This design was run with modified .lib files in place of the original ASAP7 PDK's. Gate delays, capacitances and power were changed (see the excerpt below), so these are not the results of the original ASAP7. The PDK's .lef, .gds and wire RC files are unchanged.

==> config.mk <==
export PLATFORM = asap7
export DESIGN_NAME = jk_count_sequencer
export DESIGN_NICKNAME = d
export VERILOG_FILES = /design/src/rtl/jk_count_sequencer.sv
export SDC_FILE = /design/constraint.sdc
export NUM_CORES = 1
export LEC_CHECK = 0
export ABC_AREA = 1
export BUFFER_PORTS_ARGS = -buffer_cell BUFx2_ASAP7_75t_R
export CORE_MARGIN = 2
export CORE_UTILIZATION = 28
export CORNER = WC
export CTS_BUF_LIST = BUFx2_ASAP7_75t_R BUFx4_ASAP7_75t_R BUFx8_ASAP7_75t_R
export DETAILED_ROUTE_END_ITERATION = 6
export SYNTH_ARGS = -nofsm -noshare
export SYNTH_HDL_FRONTEND = slang
export SYNTH_SLANG_ARGS = --single-unit
export WC_NLDM_LIB_FILES = /design/modified/asap7sc7p5t_AO_RVT_SS_nldm_211120.lib /design/modified/asap7sc7p5t_INVBUF_RVT_SS_nldm_220122.lib /design/modified/asap7sc7p5t_OA_RVT_SS_nldm_211120.lib /design/modified/asap7sc7p5t_SIMPLE_RVT_SS_nldm_211120.lib /design/modified/asap7sc7p5t_SEQ_RVT_SS_nldm_220123.lib
==> constraint.sdc <==
# times in ps, capacitances in fF
create_clock -name clk -period 760 [get_ports clk]
set_clock_uncertainty 15 [all_clocks]
set_input_delay 152 -clock clk [delete_from_list [all_inputs] [get_ports clk]]
set_output_delay 152 -clock clk [all_outputs]
set_load 1 [all_outputs]
==> src/rtl/jk_count_sequencer.sv <==
// Sequences an external bank of WIDTH JK flip-flops as a programmable modulo
// up/down counter with clear, parallel load, hold and run-length control.
module jk_count_sequencer #(
    parameter int WIDTH = 4,
    parameter int LEN_W = 8
) (
    input  logic             clk,
    input  logic             reset,
    input  logic             start,
    input  logic             stop,
    input  logic             up,
    input  logic             load_en,
    input  logic [WIDTH-1:0] load_val,
    input  logic [WIDTH-1:0] modulus,
    input  logic [LEN_W-1:0] length,
    input  logic [WIDTH-1:0] q_fb,
    output logic [WIDTH-1:0] j,
    output logic [WIDTH-1:0] k,
    output logic             busy,
    output logic             tc,
    output logic             done
);

    localparam logic [2:0] ST_CLEAR = 3'd0;
    localparam logic [2:0] ST_IDLE  = 3'd1;
    localparam logic [2:0] ST_LOAD  = 3'd2;
    localparam logic [2:0] ST_RUN   = 3'd3;
    localparam logic [2:0] ST_DONE  = 3'd4;

    logic [2:0]       state_reg, state_next;
    logic [WIDTH-1:0] ld_reg, ld_next;
    logic [LEN_W-1:0] len_reg, len_next;
    logic [LEN_W-1:0] cnt_reg, cnt_next;

    logic [WIDTH-1:0] m_minus1;
    logic             above_mod;
    logic             wrap_up;
    logic             wrap_dn;
    logic             wrap;
    logic [WIDTH-1:0] next_val;
    logic [WIDTH-1:0] step_mask;
    logic             run_step;
    logic             in_clear;
    logic             in_load;

    // modulus 0 stands for 2^WIDTH: M-1 naturally becomes all ones, and no
    // feedback value can be at or above it.
    assign m_minus1  = modulus - WIDTH'(1);
    assign above_mod = (modulus != '0) && (q_fb >= modulus);
    assign wrap_up   = (q_fb >= m_minus1);
    assign wrap_dn   = (q_fb == '0) || above_mod;
    assign wrap      = up ? wrap_up : wrap_dn;

    always_comb begin
        if (up) begin
            next_val = wrap_up ? '0 : q_fb + WIDTH'(1);
        end else begin
            next_val = wrap_dn ? m_minus1 : q_fb - WIDTH'(1);
        end
    end

    assign step_mask = q_fb ^ next_val;
    assign run_step  = (state_reg == ST_RUN) && !stop;
    assign in_clear  = (state_reg == ST_CLEAR);
    assign in_load   = (state_reg == ST_LOAD);

    // Changing bits toggle (J=K=1); LOAD forces each bit with J=ld, K=~ld.
    for (genvar gi = 0; gi < WIDTH; gi++) begin : g_jk
        assign j[gi] = (in_load & ld_reg[gi]) | (run_step & step_mask[gi]);
        assign k[gi] = in_clear | (in_load & ~ld_reg[gi]) | (run_step & step_mask[gi]);
    end

    assign tc   = run_step && wrap;
    assign busy = (state_reg != ST_IDLE);
    assign done = (state_reg == ST_DONE);

    always_comb begin
        state_next = state_reg;
        ld_next    = ld_reg;
        len_next   = len_reg;
        cnt_next   = cnt_reg;
        case (state_reg)
            ST_CLEAR: state_next = ST_IDLE;
            ST_IDLE: begin
                if (load_en) begin
                    ld_next    = load_val;
                    state_next = ST_LOAD;
                end else if (start) begin
                    len_next   = length;
                    cnt_next   = '0;
                    state_next = ST_RUN;
                end
            end
            ST_LOAD: state_next = ST_IDLE;
            ST_RUN: begin
                if (stop) begin
                    state_next = ST_IDLE;
                end else begin
                    cnt_next = cnt_reg + LEN_W'(1);
                    if ((len_reg != '0) && (cnt_reg == len_reg - LEN_W'(1))) begin
                        state_next = ST_DONE;
                    end
                end
            end
            ST_DONE: state_next = ST_IDLE;
            default: state_next = ST_CLEAR;
        endcase
    end

    always_ff @(posedge clk) begin
        if (!reset) begin
            state_reg <= ST_CLEAR;
            cnt_reg   <= '0;
        end else begin
            state_reg <= state_next;
            ld_reg    <= ld_next;
            len_reg   <= len_next;
            cnt_reg   <= cnt_next;
        end
    end

endmodule

==> asap7_excerpts/config.mk <==
# From asap7/config.mk (excerpt)
# A value set with ?= is a default, which the design's own settings replace.
export DONT_USE_CELLS          = *x1p*_ASAP7* *xp*_ASAP7*
export DONT_USE_CELLS          += SDF* ICG*
export PLACE_DENSITY ?= 0.60
export MIN_ROUTING_LAYER       ?= M2
export MIN_CLK_ROUTING_LAYER   ?= M4
export MAX_ROUTING_LAYER       ?= M7
==> asap7_excerpts/tech.lef <==
# From asap7/lef/asap7_tech_1x_201209.lef (excerpt)
LAYER M1
  TYPE ROUTING ;
  DIRECTION VERTICAL ;
  PITCH 0.036 ;
  WIDTH 0.018 ;
END M1
LAYER M2
  TYPE ROUTING ;
  DIRECTION HORIZONTAL ;
  WIDTH 0.018 ;
  PITCH 0.045 0.036 ;
END M2
LAYER M3
  TYPE ROUTING ;
  DIRECTION VERTICAL ;
  PITCH 0.036 ;
  WIDTH 0.018 ;
END M3
LAYER M4
  TYPE ROUTING ;
  DIRECTION HORIZONTAL ;
  PITCH 0.048 ;
  WIDTH 0.024 ;
END M4
LAYER M5
  TYPE ROUTING ;
  DIRECTION VERTICAL ;
  PITCH 0.048 ;
  WIDTH 0.024 ;
END M5
LAYER M6
  TYPE ROUTING ;
  DIRECTION HORIZONTAL ;
  PITCH 0.064 ;
  WIDTH 0.032 ;
END M6
LAYER M7
  TYPE ROUTING ;
  DIRECTION VERTICAL ;
  PITCH 0.064 ;
  WIDTH 0.032 ;
  TYPE ROUTING ;
  DIRECTION VERTICAL ;
END M7
# From asap7/lef/asap7sc7p5t_28_R_1x_220121a.lef (excerpt)
SITE asap7sc7p5t
  CLASS CORE ;
  SIZE 0.054 BY 0.270 ;
END asap7sc7p5t
==> asap7_excerpts/setRC.tcl <==
# From asap7/setRC.tcl (excerpt)
# kohm/um and fF/um, for estimates until the routed wires are extracted.
set_layer_rc -layer M2 -resistance 4.62311E-02 -capacitance 1.84542E-01
set_layer_rc -layer M3 -resistance 3.63251E-02 -capacitance 1.53955E-01
set_layer_rc -layer M4 -resistance 2.03083E-02 -capacitance 1.89434E-01
set_layer_rc -layer M5 -resistance 1.93005E-02 -capacitance 1.71593E-01
set_layer_rc -layer M6 -resistance 1.18619E-02 -capacitance 1.76146E-01
set_layer_rc -layer M7 -resistance 1.25311E-02 -capacitance 1.47030E-01
set_wire_rc -signal -resistance 3.23151E-02 -capacitance 1.73323E-01
set_wire_rc -clock -resistance 5.13971E-02 -capacitance 1.44549E-01
==> asap7_excerpts/modified/cells.lib <==
/* modified .lib (not the original values) */
/* Excerpt of the modified library that the flow read. It holds, for a selection of cell families,
   the type with the most instances after synthesis of run 1. It also covers part of the worst setup
   path after layout of run 1. Some of that path's arcs have their delay table, with only the index
   points near the path's slews and loads. Further tables are examples, with their first few index
   points only. Units and nominal conditions, the same in each file, are given once. Everything else
   is left out. */
/* /design/modified/asap7sc7p5t_AO_RVT_SS_nldm_211120.lib (modified) */
library (asap7sc7p5t_AO_RVT_SS_nldm_211120) {
  delay_model : table_lookup;
  capacitive_load_unit (1,ff);
  leakage_power_unit : "1pW";
  time_unit : "1ps";
  voltage_unit : "1V";
  nom_voltage : 0.63;
  lu_table_template (delay_template_7x7_x1) {
    variable_1 : input_net_transition;
    variable_2 : total_output_net_capacitance;
  }
  cell (AO21x1_ASAP7_75t_R) {
    area : 0.08748;
    leakage_power () {
      value : 1659.39;
    }
    pin (Y) {
      direction : output;
      function : "(A1 * A2) + (B)";
      max_capacitance : 46.08;
      timing () {
        related_pin : "A1";
        timing_sense : positive_unate;
        timing_type : combinational;
        cell_rise (delay_template_7x7_x1) {
          index_1 ("5, 10, 20");
          index_2 ("0.72, 1.44");
          values ( \
            "24.5304, 29.7503", \
            "25.7857, 31.0087", \
            "28.2136, 33.4025" \
          );
        }
      }
    }
    pin (A1) {
      direction : input;
      capacitance : 0.509361;
      rise_capacitance : 0.509361;
      fall_capacitance : 0.501989;
    }
    pin (A2) {
      direction : input;
      capacitance : 0.522969;
      rise_capacitance : 0.522734;
      fall_capacitance : 0.522969;
    }
    pin (B) {
      direction : input;
      capacitance : 0.52385;
      rise_capacitance : 0.520088;
      fall_capacitance : 0.52385;
    }
  }
}
/* /design/modified/asap7sc7p5t_INVBUF_RVT_SS_nldm_220122.lib (modified) */
library (asap7sc7p5t_INVBUF_RVT_SS_nldm_211120) {
  lu_table_template (delay_template_7x7_x1) {
    variable_1 : input_net_transition;
    variable_2 : total_output_net_capacitance;
  }
  power_lut_template (power_template_7x7_x1) {
    variable_1 : input_transition_time;
    variable_2 : total_output_net_capacitance;
  }
  cell (BUFx2_ASAP7_75t_R) {
    area : 0.0729;
    pin (Y) {
      direction : output;
      function : "A";
      max_capacitance : 92.16;
      timing () {
        related_pin : "A";
        timing_sense : positive_unate;
        timing_type : combinational;
        cell_fall (delay_template_7x7_x1) {
          index_1 ("5, 10, 20, 40");
          index_2 ("1.44, 2.88, 5.76, 11.52");
          values ( \
            "38.4894, 44.9488, 55.9293, 76.0311", \
            "40.7857, 47.2244, 58.2204, 78.3426", \
            "45.8122, 52.2737, 63.255, 83.4128", \
            "55.585, 62.0572, 72.9949, 92.9436" \
          );
        }
      }
    }
    pin (A) {
      direction : input;
      capacitance : 0.63819;
      rise_capacitance : 0.63819;
      fall_capacitance : 0.638033;
    }
  }
  cell (BUFx6f_ASAP7_75t_R) {
    area : 0.1458;
    leakage_power () {
      value : 5544.56;
    }
    pin (Y) {
      direction : output;
      function : "A";
      max_capacitance : 184.32;
    }
    pin (A) {
      direction : input;
      capacitance : 1.41024;
      rise_capacitance : 1.41024;
      fall_capacitance : 1.40871;
    }
  }
  cell (INVx1_ASAP7_75t_R) {
    area : 0.04374;
    leakage_power () {
      value : 664.729;
    }
    pin (Y) {
      direction : output;
      function : "!A";
      max_capacitance : 46.08;
      internal_power () {
        related_pin : "A";
        rise_power (power_template_7x7_x1) {
          index_1 ("5, 10, 20");
          index_2 ("0.72, 1.44, 2.88");
          values ( \
            "0.084373, 0.0856755, 0.0866014", \
            "0.0819611, 0.0838176, 0.0849091", \
            "0.0791974, 0.080481, 0.0818488" \
          );
        }
      }
    }
    pin (A) {
      direction : input;
      capacitance : 0.526677;
      rise_capacitance : 0.526677;
      fall_capacitance : 0.526082;
    }
  }
  cell (INVx2_ASAP7_75t_R) {
    area : 0.05832;
    pin (Y) {
      direction : output;
      function : "!A";
      max_capacitance : 92.16;
      timing () {
        related_pin : "A";
        timing_sense : negative_unate;
        timing_type : combinational;
        cell_fall (delay_template_7x7_x1) {
          index_1 ("10, 20");
          index_2 ("1.44, 2.88");
          values ( \
            "9.36879, 12.8707", \
            "12.5423, 16.6279" \
          );
        }
      }
    }
    pin (A) {
      direction : input;
      capacitance : 1.00952;
      rise_capacitance : 1.00952;
      fall_capacitance : 1.00796;
    }
  }
}
/* /design/modified/asap7sc7p5t_OA_RVT_SS_nldm_211120.lib (modified) */
library (asap7sc7p5t_OA_RVT_SS_nldm_211120) {
  lu_table_template (delay_template_7x7_x1) {
    variable_1 : input_net_transition;
    variable_2 : total_output_net_capacitance;
  }
  cell (OA21x2_ASAP7_75t_R) {
    area : 0.10206;
    pin (Y) {
      direction : output;
      function : "(A1 * B) + (A2 * B)";
      max_capacitance : 92.16;
      timing () {
        related_pin : "A1";
        timing_sense : positive_unate;
        timing_type : combinational;
        cell_rise (delay_template_7x7_x1) {
          index_1 ("20, 40, 80");
          index_2 ("1.44, 2.88");
          values ( \
            "35.5325, 41.3728", \
            "42.1393, 47.9591", \
            "52.6359, 58.5688" \
          );
        }
      }
    }
    pin (A1) {
      direction : input;
      capacitance : 0.687427;
      rise_capacitance : 0.681164;
      fall_capacitance : 0.687427;
    }
    pin (A2) {
      direction : input;
      capacitance : 0.727518;
      rise_capacitance : 0.727518;
      fall_capacitance : 0.726474;
    }
    pin (B) {
      direction : input;
      capacitance : 0.712355;
      rise_capacitance : 0.712355;
      fall_capacitance : 0.704233;
    }
  }
  cell (OAI21x1_ASAP7_75t_R) {
    area : 0.11664;
    leakage_power () {
      value : 2061.95;
    }
    pin (Y) {
      direction : output;
      function : "(!A1 * !A2) + (!B)";
      max_capacitance : 46.08;
    }
    pin (A1) {
      direction : input;
      capacitance : 1.37784;
      rise_capacitance : 1.37784;
      fall_capacitance : 1.36476;
    }
    pin (A2) {
      direction : input;
      capacitance : 1.17165;
      rise_capacitance : 1.17165;
      fall_capacitance : 1.16915;
    }
    pin (B) {
      direction : input;
      capacitance : 1.56453;
      rise_capacitance : 1.5633;
      fall_capacitance : 1.56453;
    }
  }
}
/* /design/modified/asap7sc7p5t_SIMPLE_RVT_SS_nldm_211120.lib (modified) */
library (asap7sc7p5t_SIMPLE_RVT_SS_nldm_211120) {
  lu_table_template (delay_template_7x7_x1) {
    variable_1 : input_net_transition;
    variable_2 : total_output_net_capacitance;
  }
  power_lut_template (power_template_7x7_x1) {
    variable_1 : input_transition_time;
    variable_2 : total_output_net_capacitance;
  }
  cell (AND3x1_ASAP7_75t_R) {
    area : 0.08748;
    leakage_power () {
      value : 2457.71;
    }
    pin (Y) {
      direction : output;
      function : "(A * B * C)";
      max_capacitance : 46.08;
      timing () {
        related_pin : "C";
        timing_sense : positive_unate;
        timing_type : combinational;
        cell_rise (delay_template_7x7_x1) {
          index_1 ("40, 80");
          index_2 ("2.88, 5.76");
          values ( \
            "57.9217, 77.0922", \
            "64.5336, 83.9073" \
          );
        }
      }
    }
    pin (A) {
      direction : input;
      capacitance : 0.515748;
      rise_capacitance : 0.514223;
      fall_capacitance : 0.515748;
    }
    pin (B) {
      direction : input;
      capacitance : 0.480465;
      rise_capacitance : 0.480465;
      fall_capacitance : 0.471865;
    }
    pin (C) {
      direction : input;
      capacitance : 0.479722;
      rise_capacitance : 0.479722;
      fall_capacitance : 0.46946;
    }
  }
  cell (NAND2x1_ASAP7_75t_R) {
    area : 0.08748;
    leakage_power () {
      value : 836.318;
    }
    pin (Y) {
      direction : output;
      function : "(!A) + (!B)";
      max_capacitance : 46.08;
      timing () {
        related_pin : "A";
        timing_sense : negative_unate;
        timing_type : combinational;
        cell_rise (delay_template_7x7_x1) {
          index_1 ("40, 80");
          index_2 ("0.72, 1.44");
          values ( \
            "33.2682, 40.0278", \
            "44.9186, 54.1445" \
          );
        }
      }
    }
    pin (A) {
      direction : input;
      capacitance : 1.26711;
      rise_capacitance : 1.26711;
      fall_capacitance : 1.22262;
    }
    pin (B) {
      direction : input;
      capacitance : 1.26649;
      rise_capacitance : 1.26636;
      fall_capacitance : 1.26649;
    }
  }
  cell (NOR2x1_ASAP7_75t_R) {
    area : 0.08748;
    leakage_power () {
      value : 1068.5;
    }
    pin (Y) {
      direction : output;
      function : "(!A * !B)";
      max_capacitance : 46.08;
      timing () {
        related_pin : "A";
        timing_sense : negative_unate;
        timing_type : combinational;
        cell_rise (delay_template_7x7_x1) {
          index_1 ("5, 10, 20");
          index_2 ("1.44, 2.88");
          values ( \
            "14.5039, 21.6789", \
            "15.8039, 23.0084", \
            "18.035, 25.2833" \
          );
        }
      }
      internal_power () {
        related_pin : "B";
        rise_power (power_template_7x7_x1) {
          index_1 ("5, 10, 20");
          index_2 ("0.72, 1.44, 2.88");
          values ( \
            "0.205922, 0.208919, 0.210565", \
            "0.200401, 0.203996, 0.207003", \
            "0.195947, 0.198872, 0.203361" \
          );
        }
      }
    }
    pin (A) {
      direction : input;
      capacitance : 0.902597;
      rise_capacitance : 0.876568;
      fall_capacitance : 0.902597;
    }
    pin (B) {
      direction : input;
      capacitance : 0.917428;
      rise_capacitance : 0.917428;
      fall_capacitance : 0.915774;
    }
  }
  cell (OR4x2_ASAP7_75t_R) {
    area : 0.11664;
    leakage_power () {
      value : 2231.52;
    }
    pin (Y) {
      direction : output;
      function : "(A) + (B) + (C) + (D)";
      max_capacitance : 92.16;
      timing () {
        related_pin : "A";
        timing_sense : positive_unate;
        timing_type : combinational;
        cell_rise (delay_template_7x7_x1) {
          index_1 ("5, 10, 20");
          index_2 ("1.44, 2.88");
          values ( \
            "22.6073, 27.9089", \
            "24.4965, 29.7869", \
            "28.3872, 33.6296" \
          );
        }
      }
    }
    pin (A) {
      direction : input;
      capacitance : 0.729175;
      rise_capacitance : 0.729175;
      fall_capacitance : 0.725391;
    }
    pin (B) {
      direction : input;
      capacitance : 0.670254;
      rise_capacitance : 0.662645;
      fall_capacitance : 0.670254;
    }
    pin (C) {
      direction : input;
      capacitance : 0.667123;
      rise_capacitance : 0.658151;
      fall_capacitance : 0.667123;
    }
    pin (D) {
      direction : input;
      capacitance : 0.690736;
      rise_capacitance : 0.678401;
      fall_capacitance : 0.690736;
    }
  }
  cell (XOR2x2_ASAP7_75t_R) {
    area : 0.16038;
    leakage_power () {
      value : 2731.97;
    }
    pin (Y) {
      direction : output;
      function : "(A * !B) + (!A * B)";
      max_capacitance : 92.16;
      timing () {
        related_pin : "A";
        timing_sense : positive_unate;
        timing_type : combinational;
        when : "!B";
        cell_rise (delay_template_7x7_x1) {
          index_1 ("5, 10");
          index_2 ("1.44, 2.88");
          values ( \
            "43.4114, 51.4354", \
            "45.3256, 53.3324" \
          );
        }
      }
    }
    pin (A) {
      direction : input;
      capacitance : 1.09296;
      rise_capacitance : 1.01072;
      fall_capacitance : 1.09296;
    }
    pin (B) {
      direction : input;
      capacitance : 1.16249;
      rise_capacitance : 1.16249;
      fall_capacitance : 1.15217;
    }
  }
}
/* /design/modified/asap7sc7p5t_SEQ_RVT_SS_nldm_220123.lib (modified) */
library (asap7sc7p5t_SEQ_RVT_SS_nldm_220123) {
  lu_table_template (delay_template_7x7) {
    variable_1 : input_net_transition;
    variable_2 : total_output_net_capacitance;
  }
  power_lut_template (passive_power_template_7x1) {
    variable_1 : input_transition_time;
  }
  cell (DFFHQNx1_ASAP7_75t_R) {
    area : 0.2916;
    leakage_power () {
      value : 2801.93;
    }
    pin (QN) {
      direction : output;
      function : "IQN";
      max_capacitance : 46.08;
      timing () {
        related_pin : "CLK";
        timing_sense : non_unate;
        timing_type : rising_edge;
        cell_rise (delay_template_7x7) {
          index_1 ("5, 10");
          index_2 ("0.72, 1.44, 2.88");
          values ( \
            "53.7369, 59.6971, 69.4565", \
            "55.1464, 61.1025, 70.8665" \
          );
        }
      }
    }
    pin (CLK) {
      direction : input;
      capacitance : 0.509167;
      rise_capacitance : 0.509086;
      fall_capacitance : 0.509167;
      internal_power () {
        when : "(!D * !QN)";
        fall_power (passive_power_template_7x1) {
          index_1 ("5, 10");
          values ( \
            "0.419711, 0.417755" \
          );
        }
      }
    }
    pin (D) {
      direction : input;
      capacitance : 0.598188;
      rise_capacitance : 0.598188;
      fall_capacitance : 0.591269;
    }
    ff (IQN,IQNN) {
      clocked_on : "CLK";
      next_state : "!D";
    }
  }
}
(results with the modified .lib)
### The excerpt's cells in the synthesized netlist of run 1

Instances and area
* NOR2x1: number 94, area 8.223 µm²
* INVx1: number 48, area 2.100 µm²
* DFFHQNx1: number 23, area 6.707 µm²
* AO21x1: number 18, area 1.575 µm²
* AND3x1: number 11, area 0.962 µm²
* INVx2: number 10, area 0.583 µm²
* OAI21x1: number 9, area 1.050 µm²
* OA21x2: number 8, area 0.816 µm²
* BUFx6f: number 3, area 0.437 µm²
* NAND2x1: number 3, area 0.262 µm²
* XOR2x2: number 2, area 0.321 µm²
* OR4x2: number 2, area 0.233 µm²
* BUFx2: number 2, area 0.146 µm²
* types not in the excerpt (16): number 64, area 9.258 µm²
* total: number 297, area 32.674 µm²

### Cell delays on the worst setup path of the routed design of run 1

Loads are pin plus wire capacitance. Wire resistance can move a delay away from a plain table lookup.

* path kind: in2out
* arrival at the input port: 152.0 ps

Arc by arc
* BUFx2: pins A -> Y, edges fall -> fall, wire delay to the input 0.1 ps, slew at the input 0.2 ps, output load 6.41 fF, arc delay 55.3 ps, arrival at the output 207.4 ps
* INVx2: pins A -> Y, edges fall -> rise, wire delay to the input 1.4 ps, slew at the input 56.6 ps, output load 5.25 fF, arc delay 38.9 ps, arrival at the output 247.7 ps
* AND3x1: pins C -> Y, edges rise -> rise, wire delay to the input 0.3 ps, slew at the input 50.5 ps, output load 3.96 fF, arc delay 66.7 ps, arrival at the output 314.7 ps
* INVx1: pins A -> Y, edges rise -> fall, wire delay to the input 0.3 ps, slew at the input 67.2 ps, output load 3.00 fF, arc delay 40.4 ps, arrival at the output 355.4 ps
* NAND2x1: pins A -> Y, edges fall -> rise, wire delay to the input 0.2 ps, slew at the input 45.1 ps, output load 1.41 fF, arc delay 41.5 ps, arrival at the output 397.0 ps
* OA21x2: pins A1 -> Y, edges rise -> rise, wire delay to the input 0.1 ps, slew at the input 45.2 ps, output load 1.03 fF, arc delay 41.8 ps, arrival at the output 438.9 ps
* INVx2: pins A -> Y, edges rise -> fall, wire delay to the input 0.0 ps, slew at the input 18.0 ps, output load 0.94 fF, arc delay 10.5 ps, arrival at the output 449.5 ps
* NOR2x1: pins A -> Y, edges fall -> rise, wire delay to the input 0.0 ps, slew at the input 9.2 ps, output load 2.62 fF, arc delay 21.3 ps, arrival at the output 470.8 ps
* OAI21x1: pins A2 -> Y, edges rise -> fall, wire delay to the input 0.3 ps, slew at the input 36.0 ps, output load 0.77 fF, arc delay 18.5 ps, arrival at the output 489.7 ps
* BUFx2: pins A -> Y, edges fall -> fall, wire delay to the input 0.1 ps, slew at the input 22.0 ps, output load 1.42 fF, arc delay 46.6 ps, arrival at the output 536.4 ps

* data arrival time: 536.5 ps
* required time: 593.0 ps
* setup slack: 56.5 ps

(results with the modified .lib)
==> results of run 1 <==
==> power groups by stage <==
stage,clock [µW],combinational (µW),sequential (µW)
after detailed placement,0,58.0,43.9
after floorplan,0,51.3,42.7
after global placement,0,57.4,43.8
final,14.9,57.4,42.6
after CTS,15.5,58.1,42.7
after global routing,16.3,60.9,43.3
==> layer usage <==
metal	wire length [µm]	vias to the layer above	GRT usage
M3	236	82	0.05990
M1	-	991	-
M6	0	0	0
M4	50	10	0.01206
M7	0	-	0
M2	248	1141	0.07298
M5	24	0	0.01010
==> synthesized netlist by cell type (all sizes together) (3+ instances only) <==
cell type | number | area share
AND2 | 8 | 0.027
AND3 | 16 | 0.054
AO21 | 20 | 0.054
AOI21 | 15 | 0.054
BUF | 6 | 0.026
DFFHQN | 23 | 0.21
INV | 60 | 0.088
NAND2 | 3 | 0.0080
NOR2 | 99 | 0.27
NOR3 | 20 | 0.11
OA21 | 8 | 0.025
OA211 | 3 | 0.011
OAI21 | 9 | 0.032
==> layout make-up <==
cell class                      instances  share of cell area
Clock buffer                            3            0.008251
Timing Repair Buffer                   36             0.07073
Inverter                               60             0.07741
Clock inverter                          1            0.001965
Sequential cell                        23              0.1807
Tap cell                               78             0.06130
Multi-Input combinational cell        208              0.5996
==> logic make-up (layout without fill, tap and decap cells) <==
| group | after synthesis | count (layout) | synth area share |
|---|---|---|---|
| and+or+nand+nor | 148 | 148 | 0.4806 |
| buffers and inverters | 66 | 100 | 0.1138 |
| AOI/OAI and AO/OA | 57 | 57 | 0.1856 |
| DFF | 23 | 23 | 0.2053 |
| xor gates and xnor gates | 3 | 3 | 0.01473 |
==> stage by stage <==
stage / setup WS, ps / std cells / cell area, µm²
finish: 56.45 / 409 / 37.11
global route: 37.00 / 409 / 37.11
CTS: 57.47 / 409 / 37.11
detailed placement: 58.35 / 405 / 36.73
global placement: 61.03 / 405 / 36.73
floorplan: 190.0 / 297 / 32.67
==> critical path: cells and delay by family <==
family / cells / cell delay, ps
compound gates: 2 / 60
simple gates: 3 / 130
buf+inv: 5 / 192
==> path summary, 6_finish.rpt <==
kind / end / slack (ps) / depth (start not counted)
hold / removal: len_reg[1] / 62 / 2
setup reg to reg: state_reg[0] / 346 / 11
setup / recovery: k[0] / 56 / 10
hold reg to reg: cnt_reg[4] / 76 / 3
==> impl_metrics.env, run 1 <==
export IMPL_final_max_slew_violation_count=0
export IMPL_drtPass1Iterations=3
export IMPL_switching_share=0.4073
export IMPL_fp_dieH_um=14.80
export IMPL_grt_max_degree=17
export IMPL_routedWlPerCell_um=1.367
export IMPL_io_pins=37
export IMPL_hp_start="length[1]"
export IMPL_critical_path_class="in -> out"
export IMPL_layout_commonest_cell="NOR2x1"
export IMPL_setup_tns_final_ps=0
export IMPL_postCtsHoldBufs=0
export IMPL_synthDistinctLibCells=29
export IMPL_syn_avg_cell_area_um2=0.1100
export IMPL_initialDrtViolationCount=25
export IMPL_antenna_left=0
export IMPL_clk_pin_slew_ps=59
export IMPL_pwr_share_comb=0.500
export IMPL_crit_path_start="q_fb[2]"
export IMPL_status="finished clean"
export IMPL_initial_utilization=0.2888
export IMPL_synth_seq_cells=23
export IMPL_relSlewSlack=0.6516
export IMPL_die_width_um=14.80
export IMPL_final_nets=358
export IMPL_ff_latch_area_um2=6.707
export IMPL_clkPwrFrac=0.130
export IMPL_gp_congestion=0.5145
export IMPL_final_min_clock_period_ps=703.5
export IMPL_htreeDepth=1
export IMPL_cts_sinks=23
export IMPL_critical_path_max_fanout=6
export IMPL_cts_root_buf="BUFx4"
export IMPL_tightest_slew_ps=111.5
export IMPL_tritoncts="done"
export IMPL_hold_path_class="in -> reg"
export IMPL_drc=0
export IMPL_io_buffers=36
export IMPL_ys_warn_count=1
export IMPL_pwr_share_seq=0.371
export IMPL_routed_wl_um=559
export IMPL_post_cts_repair_setup_buffers=0
export IMPL_fill_cells=561
export IMPL_syn_to_final_growth_pct=13.56
export IMPL_synth_ff_type="DFFHQNx1"
export IMPL_final_core_util=0.3279
export IMPL_insertedDiodeCount=0
export IMPL_die_area_um2=219.1
export IMPL_multi_input_area_um2=22.25
export IMPL_yosysSeqAreaShare=0.2053
export IMPL_cp_data_arrival_time_ps=537
export IMPL_rows=39
export IMPL_post_route_cells_drive_above_1_share=0.2749
export IMPL_grt_pass1_vias=2178
export IMPL_leakage_uw=0.4039
export IMPL_syn_nets=323
export IMPL_viasPerCell=5.438
export IMPL_start_kind="input pin"
export IMPL_max_freq_mhz=1421
export IMPL_crit_path_max_incr_delay_ps=67
export IMPL_grt_overflow=0
export IMPL_core_area_um2=113.2
export IMPL_hpwl_um=498.3
export IMPL_setup_viol=0
export IMPL_synthCells=297
export IMPL_crit_chain="BUFx2 -> INVx2 -> AND3x1 -> INVx1 -> NAND2x1 -> OA21x2 -> INVx2 -> NOR2x1 -> OAI21x1 -> BUFx2"
export IMPL_numCtsBuffers=3
export IMPL_hold_slack_ps=62.20
export IMPL_cp_end_kind="output pin"
export IMPL_critPathRequiredTime_ps=593
export IMPL_grt_total_usage=0.03180
export IMPL_maxCapViolCount=0
export IMPL_grt_pass1_wl_um=929
export IMPL_rsz0062_at_grt="false"
export IMPL_p_switching_uw=46.81
export IMPL_max_clock_path_buffers=2
export IMPL_max_vdd_ir_drop_mv=1.203
export IMPL_cts_resized_gates=0
export IMPL_layout_common_cells="NOR2x1, INVx1, BUFx2, DFFHQNx1, AO21x1"
export IMPL_cp_slowest_cell="AND3x1"
export IMPL_clock_latency_ps=114
export IMPL_vias=2224
export IMPL_post_route_period_util=0.9257
export IMPL_r2r_start="state_reg[1]"
export IMPL_p_int_uw=67.70
export IMPL_finalPower_uw=114.9
export IMPL_p_per_area_mw_per_mm2=3097
export IMPL_async_reset_ff_frac=0
export IMPL_syn_cell_area_um2=32.67
export IMPL_hold_violations=0
(Power assumes the default switching activity.)
==> inputs of run 2 (changes only) <==
--- a/config.mk
+++ b/config.mk
@@ -7,11 +7,11 @@
 export LEC_CHECK = 0
 export ABC_AREA = 1
 export BUFFER_PORTS_ARGS = -buffer_cell BUFx2_ASAP7_75t_R
-export CORE_MARGIN = 2
 export CORE_UTILIZATION = 28
 export CORNER = WC
 export CTS_BUF_LIST = BUFx2_ASAP7_75t_R BUFx4_ASAP7_75t_R BUFx8_ASAP7_75t_R
 export DETAILED_ROUTE_END_ITERATION = 6
+export SKIP_LAST_GASP = 1
 export SYNTH_ARGS = -nofsm -noshare
 export SYNTH_HDL_FRONTEND = slang
 export SYNTH_SLANG_ARGS = --single-unit
(results with the modified .lib)
==> impl_metrics.env, run 2 (synthesized netlist as in run 1, its figures left out) <==
export IMPL_grt_overflow=0
export IMPL_initial_utilization=0.2888
export IMPL_max_freq_mhz=1427
export IMPL_cts_sinks=23
export IMPL_top_layer_used="M5"
export IMPL_critical_path_class="in -> out"
export IMPL_layout_commonest_cell="NOR2x1"
export IMPL_dr_wl_m4_um=37
export IMPL_die_width_um=12.80
export IMPL_io_buffers=36
export IMPL_die_area_um2=163.9
export IMPL_switching_share=0.4054
export IMPL_dp_cells=405
export IMPL_min_to="len_reg[7]"
export IMPL_maxCapViolCount=0
export IMPL_wl_m3_um=237
export IMPL_p_per_area_mw_per_mm2=3078
export IMPL_crit_cells=15
export IMPL_grt_total_usage=0.04130
export IMPL_routed_wl_um=516
export IMPL_post_cts_repair_setup_buffers=0
export IMPL_io_pins=37
export IMPL_cp_data_arrival_time_ps=534
export IMPL_critical_path_max_fanout=6
export IMPL_worstHoldPathCells=2
export IMPL_post_route_cells_drive_above_1_share=0.2719
export IMPL_p_switching_uw=46.26
export IMPL_r2r_start="state_reg[1]"
export IMPL_initialDrtViolationCount=28
export IMPL_fp_dieH_um=12.80
export IMPL_routedWlPerCell_um=1.262
export IMPL_relSlewSlack=0.6480
export IMPL_cp_common_cell="NOR2x1"
export IMPL_core_area_um2=113.2
export IMPL_pwr_share_comb=0.503
export IMPL_antenna_left=0
export IMPL_rsz0062_at_grt="false"
export IMPL_critPathRequiredTime_ps=593
export IMPL_htreeDepth=1
export IMPL_clk_pin_slew_ps=55
export IMPL_fin_ws_ps=59.31
export IMPL_hold_violations=0
export IMPL_hpwl_um=459.4
export IMPL_insertedDiodeCount=0
export IMPL_tightest_slew_ps=112.6
export IMPL_drt_m2_wl_um=231
export IMPL_cts_root_buf="BUFx4"
export IMPL_post_route_period_util=0.9220
export IMPL_r2r_worst_path_cells=11
export IMPL_clkPwrFrac=0.125
export IMPL_setup_tns_final_ps=0
export IMPL_crit_family="simple AND/OR/NAND/NOR gates"
export IMPL_dp_slack_ps=59.13
export IMPL_max_clock_path_buffers=2
export IMPL_pwr_share_seq=0.372
export IMPL_numCtsBuffers=3
export IMPL_final_max_slew_violation_count=0
export IMPL_vias=2168
export IMPL_leakage_uw=0.4032
export IMPL_finalPower_uw=114.1
export IMPL_crit_chain="BUFx2 -> NOR3x2 -> NOR2x1 -> NOR2x2 -> NOR2x1 -> NOR2x1 -> AOI21x1 -> INVx2 -> NOR2x2 -> INVx2 -> NOR2x1 -> NOR2x1 -> NOR2x1 -> OAI21x1 -> BUFx2"
export IMPL_status="finished clean"
export IMPL_grt_max_degree=17
export IMPL_layout_common_cells="NOR2x1, INVx1, BUFx2, DFFHQNx1, AO21x1"
export IMPL_setup_viol=0
export IMPL_grt_pass1_vias=2182
export IMPL_drtPass1Iterations=2
export IMPL_syn_to_final_growth_pct=13.48
export IMPL_drc=0
export IMPL_gp_congestion=0.4964
export IMPL_grt_pass1_wl_um=929
export IMPL_final_min_clock_period_ps=700.7
export IMPL_cp_end_kind="output pin"
export IMPL_tritoncts="done"
export IMPL_clock_latency_ps=112
export IMPL_crit_path_max_incr_delay_ps=60
export IMPL_cts_resized_gates=0
export IMPL_r2r_end="state_reg[0]"
export IMPL_hp_start="length[7]"
export IMPL_postCtsHoldBufs=0
export IMPL_fill_cells=567
export IMPL_p_int_uw=67.45
export IMPL_hold_path_class="in -> reg"
export IMPL_max_vdd_ir_drop_mv=1.392
export IMPL_final_nets=358
export IMPL_critPathBufInv=4
export IMPL_rows=39
export IMPL_rrSetupSlack_ps=346
export IMPL_cp_slowest_cell="BUFx2"
export IMPL_final_core_util=0.3277
export IMPL_stdcell_count=409
export IMPL_start_kind="input pin"
export IMPL_viasPerCell=5.301
-- run 2: final cells by class --
| type | instances | area, µm² | share of cell area |
|---|---|---|---|
| multi-input combinational | 208 | 22.25 | 0.6001 |
| sequential | 23 | 6.707 | 0.1809 |
| inverter | 60 | 2.872 | 0.07747 |
| timing repair buffer | 36 | 2.624 | 0.07078 |
| tap | 78 | 2.274 | 0.06134 |
| clock buffer | 3 | 0.3062 | 0.008258 |
| clock inverter | 1 | 0.04374 | 0.001180 |
-- run 2: worst max-delay path by stage --
stage / end / start
final: k[2] / modulus[0]
after global routing: k[2] / modulus[0]
after CTS: k[2] / modulus[0]
after detailed placement: j[0] / modulus[0]
after global placement: k[3] / modulus[0]
after floorplan: j[0] / q_fb[1]
-- run 2: worst register-to-register path, stage delays in order, from the launching register on --
cell	delay [ps]
DFFHQNx1	103
INVx3	33
NOR3x2	29
AND3x1	56
NOR2x1	20
NAND2x1	26
NOR3x1	17
INVx1	18
NOR3x1	16
AOI21x1	37
NOR2x1	21
NOR2x1	12
-- run 2: power groups by stage --
stage	Combinational (µW)	Clock (µW)	Sequential, µW
2_1_floorplan	51.3	0	42.7
3_3_place_gp	57.3	0	43.8
3_5_place_dp	57.9	0	43.8
4_1_cts	58.0	14.6	42.6
5_1_grt	61.1	15.3	43.2
6_report	57.4	14.2	42.5
-- run 2: per-layer routing --
metal	global-route usage	up-vias
M6	0	0
M1	-	991
M3	0.08157	65
M5	0.007274	0
M2	0.09815	1102
M4	0.01336	10
M7	0	-
-- run 2: through the flow --
stage	hold WS, ps	cell area [µm²]
3_3_place_gp	78.49	36.73
5_1_grt	59.68	37.08
3_5_place_dp	78.16	36.73
6_report	64.73	37.08
4_1_cts	63.10	37.08
2_1_floorplan	74.41	32.67
==> inputs of run 3 (changes only) <==
--- a/config.mk
+++ b/config.mk
@@ -7,7 +7,7 @@
 export LEC_CHECK = 0
 export ABC_AREA = 1
 export BUFFER_PORTS_ARGS = -buffer_cell BUFx2_ASAP7_75t_R
-export CORE_UTILIZATION = 28
+export CORE_UTILIZATION = 40
 export CORNER = WC
 export CTS_BUF_LIST = BUFx2_ASAP7_75t_R BUFx4_ASAP7_75t_R BUFx8_ASAP7_75t_R
 export DETAILED_ROUTE_END_ITERATION = 6
(results with the modified .lib)
==> impl_metrics.env, run 3 (synthesized netlist as in run 1, its figures left out) <==
export IMPL_final_max_slew_violation_count=0
export IMPL_cp_end_kind="output pin"
export IMPL_gp_congestion=0.5559
export IMPL_hold_slack_ps=52.03
export IMPL_cts_resized_gates=0
export IMPL_leakage_uw=0.4025
export IMPL_die_width_um=11.04
export IMPL_max_vdd_ir_drop_mv=0.7922
export IMPL_core_area_um2=79.87
export IMPL_cp_data_arrival_time_ps=542
export IMPL_io_pins=37
export IMPL_layout_common_cells="NOR2x1, INVx1, BUFx2, DFFHQNx1, AO21x1"
export IMPL_dpl_instance_area_um2=36.38
export IMPL_viasPerCell=5.710
export IMPL_tritoncts="done"
export IMPL_critical_path_max_fanout=6
export IMPL_setup_viol=0
export IMPL_post_cts_repair_setup_buffers=0
export IMPL_htreeDepth=1
export IMPL_grt_pass1_wl_um=927
export IMPL_post_route_cells_drive_above_1_share=0.2749
export IMPL_hold_violations=0
export IMPL_grt_max_degree=17
export IMPL_setup_tns_final_ps=0
export IMPL_final_min_clock_period_ps=709.3
export IMPL_fp_dieH_um=11.04
export IMPL_hold_path_class="in -> reg"
export IMPL_drtPass1Iterations=2
export IMPL_grt_overflow=0
export IMPL_p_per_area_mw_per_mm2=3122
export IMPL_hpwl_um=455.5
export IMPL_relSlewSlack=0.6403
export IMPL_status="finished clean"
export IMPL_final_area_um2=36.70
export IMPL_cts_root_buf="BUFx2"
export IMPL_cts_sinks=23
export IMPL_rsz0062_at_grt="false"
export IMPL_post_route_period_util=0.9333
export IMPL_maxCapViolCount=0
export IMPL_critical_path_class="in -> out"
export IMPL_grt_total_usage=0.05622
export IMPL_max_freq_mhz=1410
export IMPL_routedWlPerCell_um=1.340
export IMPL_initialDrtViolationCount=65
export IMPL_critPathRequiredTime_ps=593
export IMPL_postCtsHoldBufs=0
export IMPL_antenna_left=0
export IMPL_clk_pin_slew_ps=110
export IMPL_routed_wl_um=532
export IMPL_syn_to_final_growth_pct=12.32
export IMPL_numCtsBuffers=3
export IMPL_die_area_um2=121.8
export IMPL_rows=33
export IMPL_io_buffers=36
export IMPL_layout_commonest_cell="NOR2x1"
export IMPL_final_nets=358
export IMPL_vias=2267
export IMPL_insertedDiodeCount=0
export IMPL_initial_utilization=0.4091
export IMPL_start_kind="input pin"
export IMPL_drc=0
export IMPL_clock_latency_ps=116
export IMPL_grt_pass1_vias=2247
export IMPL_tightest_slew_ps=115.1
export IMPL_max_clock_path_buffers=2
-- run 3: critical path, stage by stage --
cell	delay, ps
BUFx2	59
INVx1	37
NOR2x1	19
NOR2x1	13
INVx1	13
AOI21x1	30
OAI21x1	37
AO21x1	41
AND2x2	35
AOI21x1	21
INVx2	21
OAI21x1	20
BUFx2	44
-- run 3: layout make-up --
class / count / area [µm²]
Multi-Input combinational cell: 208 / 22.25
Timing Repair Buffer: 36 / 2.624
Tap cell: 66 / 1.925
Clock buffer: 3 / 0.2187
Sequential cell: 23 / 6.707
Fill cell: 478 / 43.17
Clock inverter: 1 / 0.1021
Inverter: 60 / 2.872
-- run 3: report_power, final --
part / leakage (µW) / switching (µW) / internal, µW
clock: 0.00443 / 10.5 / 3.51
combinational: 0.340 / 29.9 / 27.3
sequential: 0.0581 / 7.53 / 35.4
-- run 3: worst paths after layout --
kind                  endpoint  startpoint  depth (start not counted)  slack [ps]
setup reg to reg  state_reg[1]  len_reg[1]                         14         332
hold / removal      len_reg[3]   length[3]                          2          52
setup / recovery          k[3]  modulus[0]                         13          51
hold reg to reg     cnt_reg[1]  cnt_reg[0]                          2          69
-- run 3: per-stage QoR --
stage,setup WS (ps),util,std cells,total power [µW]
floorplan,190.0,-,297,93.98
global placement,53.36,0.4555,393,101.5
detailed placement,50.90,0.4555,393,102.0
CTS,50.27,0.4595,397,115.7
global route,31.85,0.4595,397,119.9
finish,50.67,0.4595,397,114.6
-- run 3: per-layer routing --
metal	track usage	up-vias	wire length (µm)
M1	-	991	-
M2	0.1318	1179	228
M3	0.1132	75	265
M4	0.01117	22	22
M5	0.01536	0	15
M6	0	0	0
M7	0	-	0
